===== src/rtl/bnn_param_loader.sv =====
// rtl/bnn_param_loader.sv - serial weight/threshold loader with atomic commit to the active BNN bank
module bnn_param_loader #(
  parameter  int N_IN       = 8,
  parameter  int N_NEURON   = 4,
  parameter  int TH_W       = 4,
  localparam int PARAM_BITS = N_NEURON * (N_IN + TH_W),
  localparam int CNT_W      = $clog2(PARAM_BITS + 1)
) (
  input  logic                  clk,
  input  logic                  rst,
  input  logic                  setup,
  input  logic                  param_in,
  output logic [PARAM_BITS-1:0] param_bits,
  output logic                  params_valid,
  output logic                  busy,
  output logic                  load_err,
  output logic [CNT_W-1:0]      bit_count
);

  typedef enum logic [1:0] {IDLE, LOAD, DONE, ERR} state_t;

  localparam logic [CNT_W-1:0] FULL = CNT_W'(PARAM_BITS);

  state_t                  state, state_n;
  logic [PARAM_BITS-1:0]   shadow, shadow_n, bank_n;
  logic [CNT_W-1:0]        cnt_n;
  logic                    valid_n, err_n, setup_q;

  always_ff @(posedge clk) begin
    if (rst) begin
      state        <= IDLE;
      shadow       <= '0;
      param_bits   <= '0;
      bit_count    <= '0;
      params_valid <= 1'b0;
      busy         <= 1'b0;
      load_err     <= 1'b0;
      setup_q      <= 1'b0;
    end else begin
      state        <= state_n;
      shadow       <= shadow_n;
      param_bits   <= bank_n;
      bit_count    <= cnt_n;
      params_valid <= valid_n;
      busy         <= (state_n == LOAD);
      load_err     <= err_n;
      setup_q      <= setup;
    end
  end

  always_comb begin
    state_n  = state;
    shadow_n = shadow;
    bank_n   = param_bits;
    cnt_n    = bit_count;
    valid_n  = params_valid;
    err_n    = load_err;
    case (state)
      LOAD: begin
        if (setup) begin
          if (bit_count == FULL) begin
            state_n = ERR;
            err_n   = 1'b1;
          end else begin
            shadow_n = {shadow[PARAM_BITS-2:0], param_in};
            cnt_n    = bit_count + 1'b1;
          end
        end else if (bit_count == FULL) begin
          state_n = DONE;
          bank_n  = shadow;
          valid_n = 1'b1;
        end else begin
          state_n = ERR;
          err_n   = 1'b1;
        end
      end
      // An overflowed frame keeps setup high; wait for a low cycle before re-arming.
      IDLE, DONE, ERR: begin
        if (setup && (state != ERR || !setup_q)) begin
          state_n  = LOAD;
          shadow_n = {shadow[PARAM_BITS-2:0], param_in};
          cnt_n    = CNT_W'(1);
          err_n    = 1'b0;
        end
      end
      default: state_n = IDLE;
    endcase
  end

endmodule


===== config.mk =====
export PLATFORM = asap7
export DESIGN_NAME = bnn_param_loader
export DESIGN_NICKNAME = d
export VERILOG_FILES = /design/src/rtl/bnn_param_loader.sv
export SDC_FILE = /design/constraint.sdc
export NUM_CORES = 1
export LEC_CHECK = 0
export BUFFER_PORTS_ARGS = -buffer_cell BUFx2_ASAP7_75t_R
export CORE_ASPECT_RATIO = 1.75
export CORE_MARGIN = 1
export CORE_UTILIZATION = 55
export CORNER = WC
export CTS_BUF_LIST = BUFx8_ASAP7_75t_R
export DETAILED_ROUTE_END_ITERATION = 7
export PLACE_DENSITY = 0.81
export SYNTH_ARGS = -nofsm -noshare
export SYNTH_HDL_FRONTEND = slang
export SYNTH_SLANG_ARGS = --single-unit

===== constraint.sdc =====
# times in ps, capacitances in fF
create_clock -name clk -period 360 [get_ports clk]
set_input_delay 18 -clock clk [delete_from_list [all_inputs] [get_ports clk]]
set_output_delay 18 -clock clk [all_outputs]
set_load 0.5 [all_outputs]

# Yosys cells after proc, flatten, opt, wreduce, memory -nomap -nowiden
# Cells that the tools add are included.
# totals
reg_bits,108
output_inout_bits,57
elab_cells,47
# op_classes
add_sub_neg,1
eq_ne,11
muxes,18
bitwise_logic,1
reduce_logical,8
# ops
cell,count
48-bit two-way mux,3
48-bit one-hot mux with 2 select lines,1
6-bit two-way mux,3
6-bit one-hot mux with 2 select lines,1
3-bit AND reduction,3
2-bit inequality test (second input constant),4
6-bit by 1-bit adder with 6-bit output (second input constant),1
6-bit equality test (second input constant),1
2-bit two-way mux,3
3-bit inequality test (second input constant),2
1-bit two-way mux,5
2-bit by 1-bit equality test with 1-bit output (second input constant),2
2-bit equality test (second input constant),2
2-bit one-hot mux with 2 select lines,1
3-bit OR reduction,1
2-bit logical NOT,1
1-bit one-hot mux with 2 select lines,1
1-bit logical AND,1
1-bit logical NOT,1
1-bit logical OR,1
1-bit inverter,1

# Logic depth before layout (Yosys ltp)
# Gate-level depths: netlist (run 1).
# logic_depth
depth_word,6
ltp_mapped,8

# Worst setup path before layout (run 1)
# No wires, ideal clock.
# synth_path
path_type,register to register
startpoint,register bit_count[1]
endpoint,register param_bits[39]
setup_ps,8.2
arrival_ps,400.6
slack_ps,-48.8
path_stages_with_launch,8
path_buffers,3
path_cell_list,DFFHQNx1 INVx2 OR5x1 BUFx6f BUFx4f OR3x1 OA211x2 BUFx3
# synth_via
elab_chain_len,2
# synth_rtl
item,line,text
from (decl),17,output logic [CNT_W-1:0] bit_count
from (signal assigned),43,bit_count <= cnt_n;
6-bit equality test,68,end else if (bit_count == FULL) begin
3-bit AND reduction (no source line),n/a,
to (signal assigned),42,param_bits <= bank_n;
to (decl),13,"output logic [PARAM_BITS-1:0] param_bits,"
# Every way passes these cells.
# A chain may end at the register's enable or synchronous reset.

# Worst setup path in the final report (run 1)
# layout_path
startpoint,register bit_count[0]
endpoint,register param_bits[14]
# The elaborated chain is that of the path after synthesis.

==> metrics, run 1 <==
Hold WC Path Type primary input to register; number of global-route vias before repair 4542; path depth of the worst reg2reg path 6; via count 4779; clock input transition at the sequential cells of the worst setup and hold paths 28 ps; Commonest cells post-synth DFFHQNx1 (108), INVx1 (108), OA211x2 (102); share of async-settable or async-resettable flops after synthesis 0%; total nets after synthesis 565; maximum number of pins on one net before global-route repair 40; number of H-tree levels 3; setup repair after global routing missed its margin yes; Boundary Pins 61; max-capacitance violation count 0; fraction of the mapped netlist area in compound gates 30.4%; critical path type register to register; clock network latency to the later pin of the worst-skew pair 80 ps; Starting Density 56.0%; TritonCTS clock tree built; Area contributors post-synth DFFHQNx1 (42%), OA211x2 (16%), AOI211x1 (12%); M2 Wirelength 448 um; Reg2Reg Setup Slack -38 ps; number of CTS-inserted buffers 9; Hold Fails Final Rpt 0; total placed cells including tap cells 671; areal power density over the cells 6460 nW/um^2; endpoint with the worst hold slack load_err; slew at the pin closest to its max-slew limit 134 ps; run status complete, but fails checks; wire length of the first global-routing pass 2070 um; Nets 578; count of standard-cell rows 56; global-route track usage on M3 17.6%; final setup margin -37.6 ps; height of the die 17.4 um; number of port buffers 60; GR Util M4 2.78%; max-slew headroom at the worst pin 58.1%; average detailed-routed wire length per instance 1.82 um; WP data arrival 470 ps; final setup fails 105; horizontal die dimension 10.8 um; data required time of the critical path 432 ps; Total Neg Setup Slack -3070 ps; reg-to-reg critical path startpoint bit_count[0]; crit path max fanout 10; share of the core filled with cells 61.4%; overflow left after global routing 0; final cycle utilization of the critical path 110%; overall die area 187 um^2; iteration-0 DRC count of the detailed router 135; Total GRT Usage 8.46%; Clk Tree Root Cell BUFx8; maximum vdd drop 2.37 mV; final slew viol count 0; wire length on M4 117 um; static leakage 1020 nW; area share of the largest cell type after synthesis 42.5%; non-filler instance count after layout 691; netlist area before placement 74.1 um^2; yosys synthesis warning count 1; number of unique standard cell types used by synthesis 30; worst hold start setup; number of nets with antenna violations after routing 0; grt peak-use layer M2; violated checks negative setup slack; M2 track demand over resource 18.2%; clock tree sinks 108; Achievable Freq 2510 MHz; library cell occupying the most area in the post-synthesis netlist DFFHQNx1; count of antenna diodes in the layout 0; M3 wire length 657 um; fraction of synthesized cell area in xor and xnor cells 0%; post-detailed-route via-to-cell ratio 6.92; Worst Hold Depth 3; final weighted congestion in routability-driven placement 0.512; Routed WL 1260 um; part of the Yosys area used for sequential elements 42.5%; area growth from synthesis to layout 9.52%; synthesized-area fraction occupied by and/or/nand/nor cells 9.31%; Syn Area/Cell 0.132 um^2; deepest clock path buffer count 2; most used flip-flop cell after synthesis DFFHQNx1; RR Endpoint param_bits[14]; number of search-and-repair iterations in the first detailed-routing pass 4; detailed placer's ending HPWL 864 um; synthesized-area fraction occupied by adder cells 0%; post-detailed-route DRC marker count 0; Setup crit end kind register; Clock Skew 5.79 ps; dominant combinational cell family by area after synthesis compound AO/OA/AOI/OAI gates; fraction of final layout cells with drive strength greater than 1 41.6%; Min Clock Period, post-route 398 ps; flops & latches, synth 108; kind of start point of the critical path register; core area 132 um^2; synthesized instance count 561
where the power goes:
part           internal [mW]  switching [mW]  leakage [nW]
Combinational         0.0237          0.0283           698
Sequential             0.290         0.00800           285
Clock                 0.0801          0.0937          40.2
layer usage:
layer,part of all wire [%],vias up
M5,2.9,0
M3,52,250
M1,-,1903
M4,9.3,52
M2,36,2574
M6,0,0
M7,0,-
worst max-delay path by stage:
| stage | startpoint | end | slack, ps | cells after the start |
|---|---|---|---|---|
| after global routing | bit_count[0] | shadow[15] | -45 | 6 |
| after detailed placement | bit_count[2] | bit_count[1] | -37 | 5 |
| after CTS | bit_count[0] | param_bits[13] | -28 | 6 |
| after floorplan | bit_count[0] | param_bits[14] | -42 | 8 |
| after global placement | bit_count[2] | bit_count[1] | -30 | 5 |
| final | bit_count[0] | param_bits[14] | -38 | 6 |
critical path, cell delays in order, from the launching register on:
cell      delay (ps)
DFFHQNx1          96
INVx3             17
OR5x1             96
BUFx3             50
BUFx6f            35
OR3x1             43
OA211x2           52
cells by family (layout without fill, tap and decap cells):
family	count (synthesis)	count (layout)
buf+inv	212	230
compound gates	165	165
simple gates	76	76
flops	108	108
cells in the final DEF, fill, tap and decap left out, types with 2 or more instances in the layout:
master / n
INVx1: 109
DFFHQNx1: 108
OA211x2: 102
BUFx2: 73
OR3x1: 52
AOI211x1: 49
BUFx3: 14
BUFx8: 10
BUFx6f: 10
AND2x2: 6
AND3x1: 5
BUFx12f: 5
INVx2: 3
NAND2x1: 3
OR4x1: 3
AO211x2: 3
AO33x2: 3
OA21x2: 2
AO21x1: 2
INVx4: 2
sequential cells by signal (all words and copies together), names as in the netlist:
name,count
param_bits,48
params_valid,1
load_err,1
setup_q,1
bit_count,6
state,2
shadow,48
busy,1
stage by stage:
| stage | hold WS, ps | power [mW] | setup WS [ps] | cell area (um^2) |
|---|---|---|---|---|
| floorplan | 55.2 | 0.352 | -42.5 | 74.7 |
| global placement | 67.5 | 0.358 | -30.4 | 77.5 |
| detailed placement | 70.6 | 0.359 | -37.4 | 77.5 |
| CTS | 6.58 | 0.526 | -27.9 | 80.9 |
| global route | 8.10 | 0.538 | -44.9 | 81.2 |
| finish | 10.5 | 0.524 | -37.6 | 81.2 |
area by class of cell:
class,instances,area [um^2]
Tap cell,112,3.27
Timing Repair Buffer,103,9.43
Fill cell,655,51.1
Clock inverter,6,0.685
Inverter,111,4.93
Sequential cell,108,31.5
Multi-Input combinational cell,241,29.6
Clock buffer,10,1.75
timing repair:
| item | CTS | global route |
|---|---|---|
| setup buffers | 1 | 0 |
| pin swaps | 6 | 5 |
| hold endpoints to repair | 3 | 0 |
| hold buffers | 2 | 0 |
| resized for setup | 15 | 2 |
| cloned | 1 | 0 |
| setup endpoints to repair | 105 | 105 |
Power figures use the tool's default switching activity.
==> run 2, diff against run 1 <==
Settings changed: BUFFER_PORTS_ARGS -buffer_cell BUFx2_ASAP7_75t_R to unset, CORE_ASPECT_RATIO 1.75 to unset, DONT_BUFFER_PORTS set to 1, PLACE_DENSITY 0.81 to 0.77.
==> run 2 against run 1 <==
Net effect: the run ends with negative hold slack, negative setup slack unresolved; sequential cell count stayed put; die area is 0.97% lower; clock skew is 0.81 ps lower; clock power is 3% lower; sequential power hardly changed; sequential share of layout area is 2.2 points higher; power is 0.80% lower; register-to-register slack better by 14 ps; highest routed layer unchanged; clock-buffer cell count is 1 higher.
==> metrics, run 2 (same netlist as run 1, synthesis figures left out) <==
run status complete, but fails checks; max-slew headroom at the worst pin 52.5%; count of standard-cell rows 42; overall die area 185 um^2; crit path max fanout 13; number of search-and-repair iterations in the first detailed-routing pass 4; GR Util M4 2.91%; max-capacitance violation count 0; wire length of the first global-routing pass 1980 um; Hold Fails Final Rpt 2; clock input transition at the sequential cells of the worst setup and hold paths 28 ps; launch point of the critical path bit_count[0]; global-route track usage on M3 16.1%; Design Power 520 uW; Clock Skew 4.98 ps; clock tree sinks 108; maximum number of pins on one net before global-route repair 54; Min Clock Period, post-route 384 ps; height of the die 13.6 um; Total GRT Usage 8.27%; data required time of the critical path 432 ps; WP data arrival 456 ps; final weighted congestion in routability-driven placement 0.561; maximum vdd drop 2.52 mV; proportion of power drawn by flip-flops and latches 57.3%; count of antenna diodes in the layout 0; kind of start point of the critical path register; Min Hold Slack -2.27 ps; number of port buffers 0; horizontal die dimension 13.6 um; internal power consumption 398 uW; worst setup timing slack at the placement stage -25.1 ps; non-filler instance count after layout 614; Achievable Freq 2610 MHz; Fillers 622; Boundary Pins 61; violated checks negative hold slack, negative setup slack; Nets 530; Switching Share 23.3%; detailed placer's ending HPWL 823 um; final setup fails 101; final setup margin -23.9 ps; number of global-route vias before repair 4187; overflow left after global routing 0; core area 131 um^2; reg-to-reg critical path startpoint bit_count[0]; slew at the pin closest to its max-slew limit 152 ps; Hold WC Path Type primary input to register; Routed WL 1240 um; most common cell after layout, fill and taps aside INVx1; number of CTS-inserted buffers 9; final slew viol count 0; average detailed-routed wire length per instance 2.02 um; post-detailed-route DRC marker count 0; Reg2Reg Setup Slack -24 ps; TritonCTS clock tree built; number of nets with antenna violations after routing 0; number of H-tree levels 3; RR Endpoint param_bits[20]; via count 4612; path depth of the worst reg2reg path 6; final cycle utilization of the critical path 107%; Setup crit end kind register; part of the power in combinational logic 10.3%; critical path type register to register; static leakage 913 nW; setup repair after global routing missed its margin yes; deepest clock path buffer count 2; iteration-0 DRC count of the detailed router 134; M2 track demand over resource 18.6%; Clk Tree Root Cell BUFx8; worst setup path endpoint param_bits[20]; largest registers param_bits: 48 flops, shadow: 48 flops, bit_count: 6 flops; switching component of the power 121 uW; post-detailed-route via-to-cell ratio 7.51; grt peak-use layer M2; areal power density over the cells 6780 nW/um^2; Starting Density 56.6%; clock network latency to the later pin of the worst-skew pair 79 ps; most frequent cells in the layout INVx1 (109), DFFHQNx1 (108), OA211x2 (102); area growth from synthesis to layout 3.54%; proportion of power drawn by the clock network 32.4%; total placed cells including tap cells 586; fraction of final layout cells with drive strength greater than 1 36.4%
## run 2: power by group through the flow
stage	Clock [mW]	Sequential, mW	Combinational, mW
finish	0.169	0.298	0.0537
global route	0.178	0.298	0.0567
CTS	0.170	0.298	0.0536
detailed placement	0	0.308	0.0477
global placement	0	0.307	0.0469
floorplan	0	0.306	0.0458
## run 2: timing repair
| item | 4_1_cts | 5_1_grt |
|---|---|---|
| setup buffers | 1 | 2 |
| hold buffers | 5 | 0 |
| cloned | 3 | 2 |
| hold endpoints to repair | 53 | 0 |
| endpoints found under the setup margin | 103 | 104 |
| pin swaps | 2 | 24 |
## run 2: critical path, cell delays in order, from the launching register on
cell and delay [ps]:
DFFHQNx1 91, INVx3 15, OR5x1 89, BUFx6f 44, BUFx6f 36, OR3x1 46, OA211x2 53
## run 2: metal layers
layer	vias up	wire length, um	share of wire (%)
M4	55	125	10
M1	1806	-	-
M3	260	587	47
M7	-	0	0
M5	0	53	4.3
M2	2491	475	38
M6	0	0	0
## run 2: how the worst min path moves through the flow
stage	to	depth (start not counted)	start
global route	shadow[17]	2	rst
CTS	load_err	3	setup
finish	shadow[17]	2	rst
floorplan	shadow[0]	3	param_in
detailed placement	shadow[17]	1	rst
global placement	shadow[18]	1	rst
## run 2: cell type report
class / instances / area, um^2 / share of cell area, %
Clock inverter: 4 / 0.204 / 0.266
Tap cell: 84 / 2.45 / 3.19
Sequential cell: 108 / 31.5 / 41.0
Multi-Input combinational cell: 241 / 29.7 / 38.7
Clock buffer: 11 / 1.92 / 2.51
Timing Repair Buffer: 55 / 6.05 / 7.89
Inverter: 111 / 4.93 / 6.42
## run 2: stage by stage
step / instance area (um^2) / utilization [%] / TNS [ps]
2_1_floorplan: 74.7 / - / -3249
3_3_place_gp: 72.8 / 55.5 / -1161
3_5_place_dp: 72.8 / 55.5 / -1898
4_1_cts: 75.9 / 58.0 / -1742
5_1_grt: 76.7 / 58.6 / -2665
6_report: 76.7 / 58.6 / -1603
==> run 3, diff against run 2 <==
Settings changed: SETUP_SLACK_MARGIN set to 20.0.
==> run 3 against run 2 <==
Net effect: the flow finishes with violations (negative setup slack); power grew 0.17%; clock-buffer cell count stayed put; highest routed layer unchanged; sequential power hardly changed.
==> metrics, run 3 (same netlist as run 1, synthesis figures left out) <==
run status complete, but fails checks; violated checks negative setup slack; Starting Density 56.6%; Boundary Pins 61; kind of start point of the critical path register; Setup crit end kind register; data required time of the critical path 432 ps; final setup margin -23.0 ps; Min Clock Period, post-route 383 ps; Hold WC Path Type primary input to register; Clk Tree Root Cell BUFx8; clock input transition at the sequential cells of the worst setup and hold paths 27 ps; clock network latency to the later pin of the worst-skew pair 79 ps; proportion of power drawn by the clock network 32.4%; fraction of final layout cells with drive strength greater than 1 37.5%; area growth from synthesis to layout 5.00%; number of H-tree levels 3; crit path cell chain INVx3, OR5x1, BUFx6f, BUFx6f, OR3x1, OA211x2; core area 131 um^2; wire length on M4 137 um; overflow left after global routing 0; average detailed-routed wire length per instance 2.06 um; maximum number of pins on one net before global-route repair 55; crit path max fanout 13; final cycle utilization of the critical path 106%; post-detailed-route DRC marker count 0; final weighted congestion in routability-driven placement 0.561; iteration-0 DRC count of the detailed router 162; setup repair after global routing missed its margin yes; M2 Wirelength 484 um; final slew viol count 0; final setup fails 100; Worst Hold Depth 4; TritonCTS clock tree built; most frequent cells in the layout INVx1 (108), DFFHQNx1 (108), OA211x2 (102); top cell family by delay on the critical path simple AND/OR/NAND/NOR gates; internal power consumption 398 uW; M3 wire length 600 um; switching component of the power 122 uW; Nets 538; worst hold start rst; buffers and inverters on the worst path 3; Hold Fails Final Rpt 0; number of global-route vias before repair 4220; deepest clock path buffer count 2; area taken by multi-input logic gates 29.7 um^2; critical path type register to register; path depth of the worst reg2reg path 6; height of the die 13.6 um; number of port buffers 0; number of CTS-inserted buffers 9; max-slew headroom at the worst pin 50.4%; max-capacitance violation count 0; count of antenna diodes in the layout 0; Fillers 622; slew at the pin closest to its max-slew limit 159 ps; share of the core filled with cells 59.4%; WP data arrival 455 ps; via count 4638; overall die area 185 um^2; detailed placer's ending HPWL 823 um; RR Endpoint param_bits[20]; largest registers param_bits: 48 flops, shadow: 48 flops, bit_count: 6 flops; proportion of power drawn by flip-flops and latches 57.2%; Reg2Reg Setup Slack -23 ps; number of search-and-repair iterations in the first detailed-routing pass 4; endpoint with the worst hold slack state[1]; wire length of the first global-routing pass 2030 um; Total GRT Usage 8.49%; reg-to-reg critical path startpoint bit_count[0]; Design Power 521 uW; count of standard-cell rows 42; horizontal die dimension 13.6 um; static leakage 947 nW; area occupied by registers 31.5 um^2; maximum single-stage delay on the critical path 91 ps; post-detailed-route via-to-cell ratio 7.46; Routed WL 1280 um; part of the power in combinational logic 10.4%; Clock Skew 5.20 ps; clock tree sinks 108; maximum vdd drop 2.52 mV; areal power density over the cells 6700 nW/um^2; slowest cell on the critical path DFFHQNx1; Switching Share 23.4%; CP dominant cell by count BUFx6f; Achievable Freq 2610 MHz; number of nets with antenna violations after routing 0
-- run 3: metrics by stage --
stage,hold slack (ps),cell area [um^2],worst slack (ps),std cells,setup TNS (ps)
after global placement,18.2,72.8,-18.2,586,-1161
after detailed placement,18.4,72.8,-25.1,586,-1898
after floorplan,55.2,74.7,-42.5,561,-3249
after CTS,-69.6,77.2,-21.4,617,-1645
after global routing,2.05,77.8,-34.9,622,-2774
final,1.60,77.8,-23.0,622,-1543
-- run 3: final cells by class --
class                           instances  share of cell area [%]
Clock buffer                           11                    2.47
Clock inverter                          4                   0.262
Inverter                              111                    6.35
Multi-Input combinational cell        241                    38.1
Sequential cell                       108                    40.5
Tap cell                               84                    3.15
Timing Repair Buffer                   63                    9.14
-- run 3: power by group through the flow --
| stage | registers, mW | logic [mW] | clock network (mW) |
|---|---|---|---|
| after CTS | 0.298 | 0.0496 | 0.170 |
| after global routing | 0.299 | 0.0571 | 0.178 |
| after global placement | 0.307 | 0.0469 | 0 |
| final | 0.298 | 0.0542 | 0.169 |
| after floorplan | 0.306 | 0.0458 | 0 |
| after detailed placement | 0.308 | 0.0477 | 0 |
-- run 3: repair_timing --
item / 4_1_cts / 5_1_grt
hold buffers: 6 / 3
hold endpoints to repair: 53 / 51
gates resized for setup: 32 / 10
setup buffers: 5 / 0
cloned: 5 / 3
endpoints found under the setup margin: 106 / 106
pin swaps: 48 / 38
-- run 3: worst reg2reg max path, delay by kind of cell (launching register included) --
kind	cells	stage delay (ps)
flops	1	91
compound gates	1	53
buf+inv	3	98
simple gates	2	136
-- run 3: worst max path at each step --
stage | from | endpoint | slack [ps] | depth (start not counted)
2_1_floorplan | bit_count[0] | param_bits[14] | -42 | 8
3_3_place_gp | bit_count[2] | bit_count[3] | -18 | 5
3_5_place_dp | bit_count[2] | shadow[8] | -25 | 5
4_1_cts | bit_count[0] | param_bits[19] | -21 | 6
5_1_grt | bit_count[0] | param_bits[32] | -35 | 6
6_report | bit_count[0] | param_bits[20] | -23 | 6
-- run 3: layer usage --
| metal | track usage [%] | part of all wire [%] | up-vias |
|---|---|---|---|
| M7 | 0 | 0 | - |
| M6 | 0 | 0 | 0 |
| M2 | 19.1 | 38 | 2478 |
| M5 | 3.22 | 4.8 | 0 |
| M4 | 2.91 | 11 | 52 |
| M1 | - | - | 1822 |
| M3 | 16.5 | 47 | 286 |
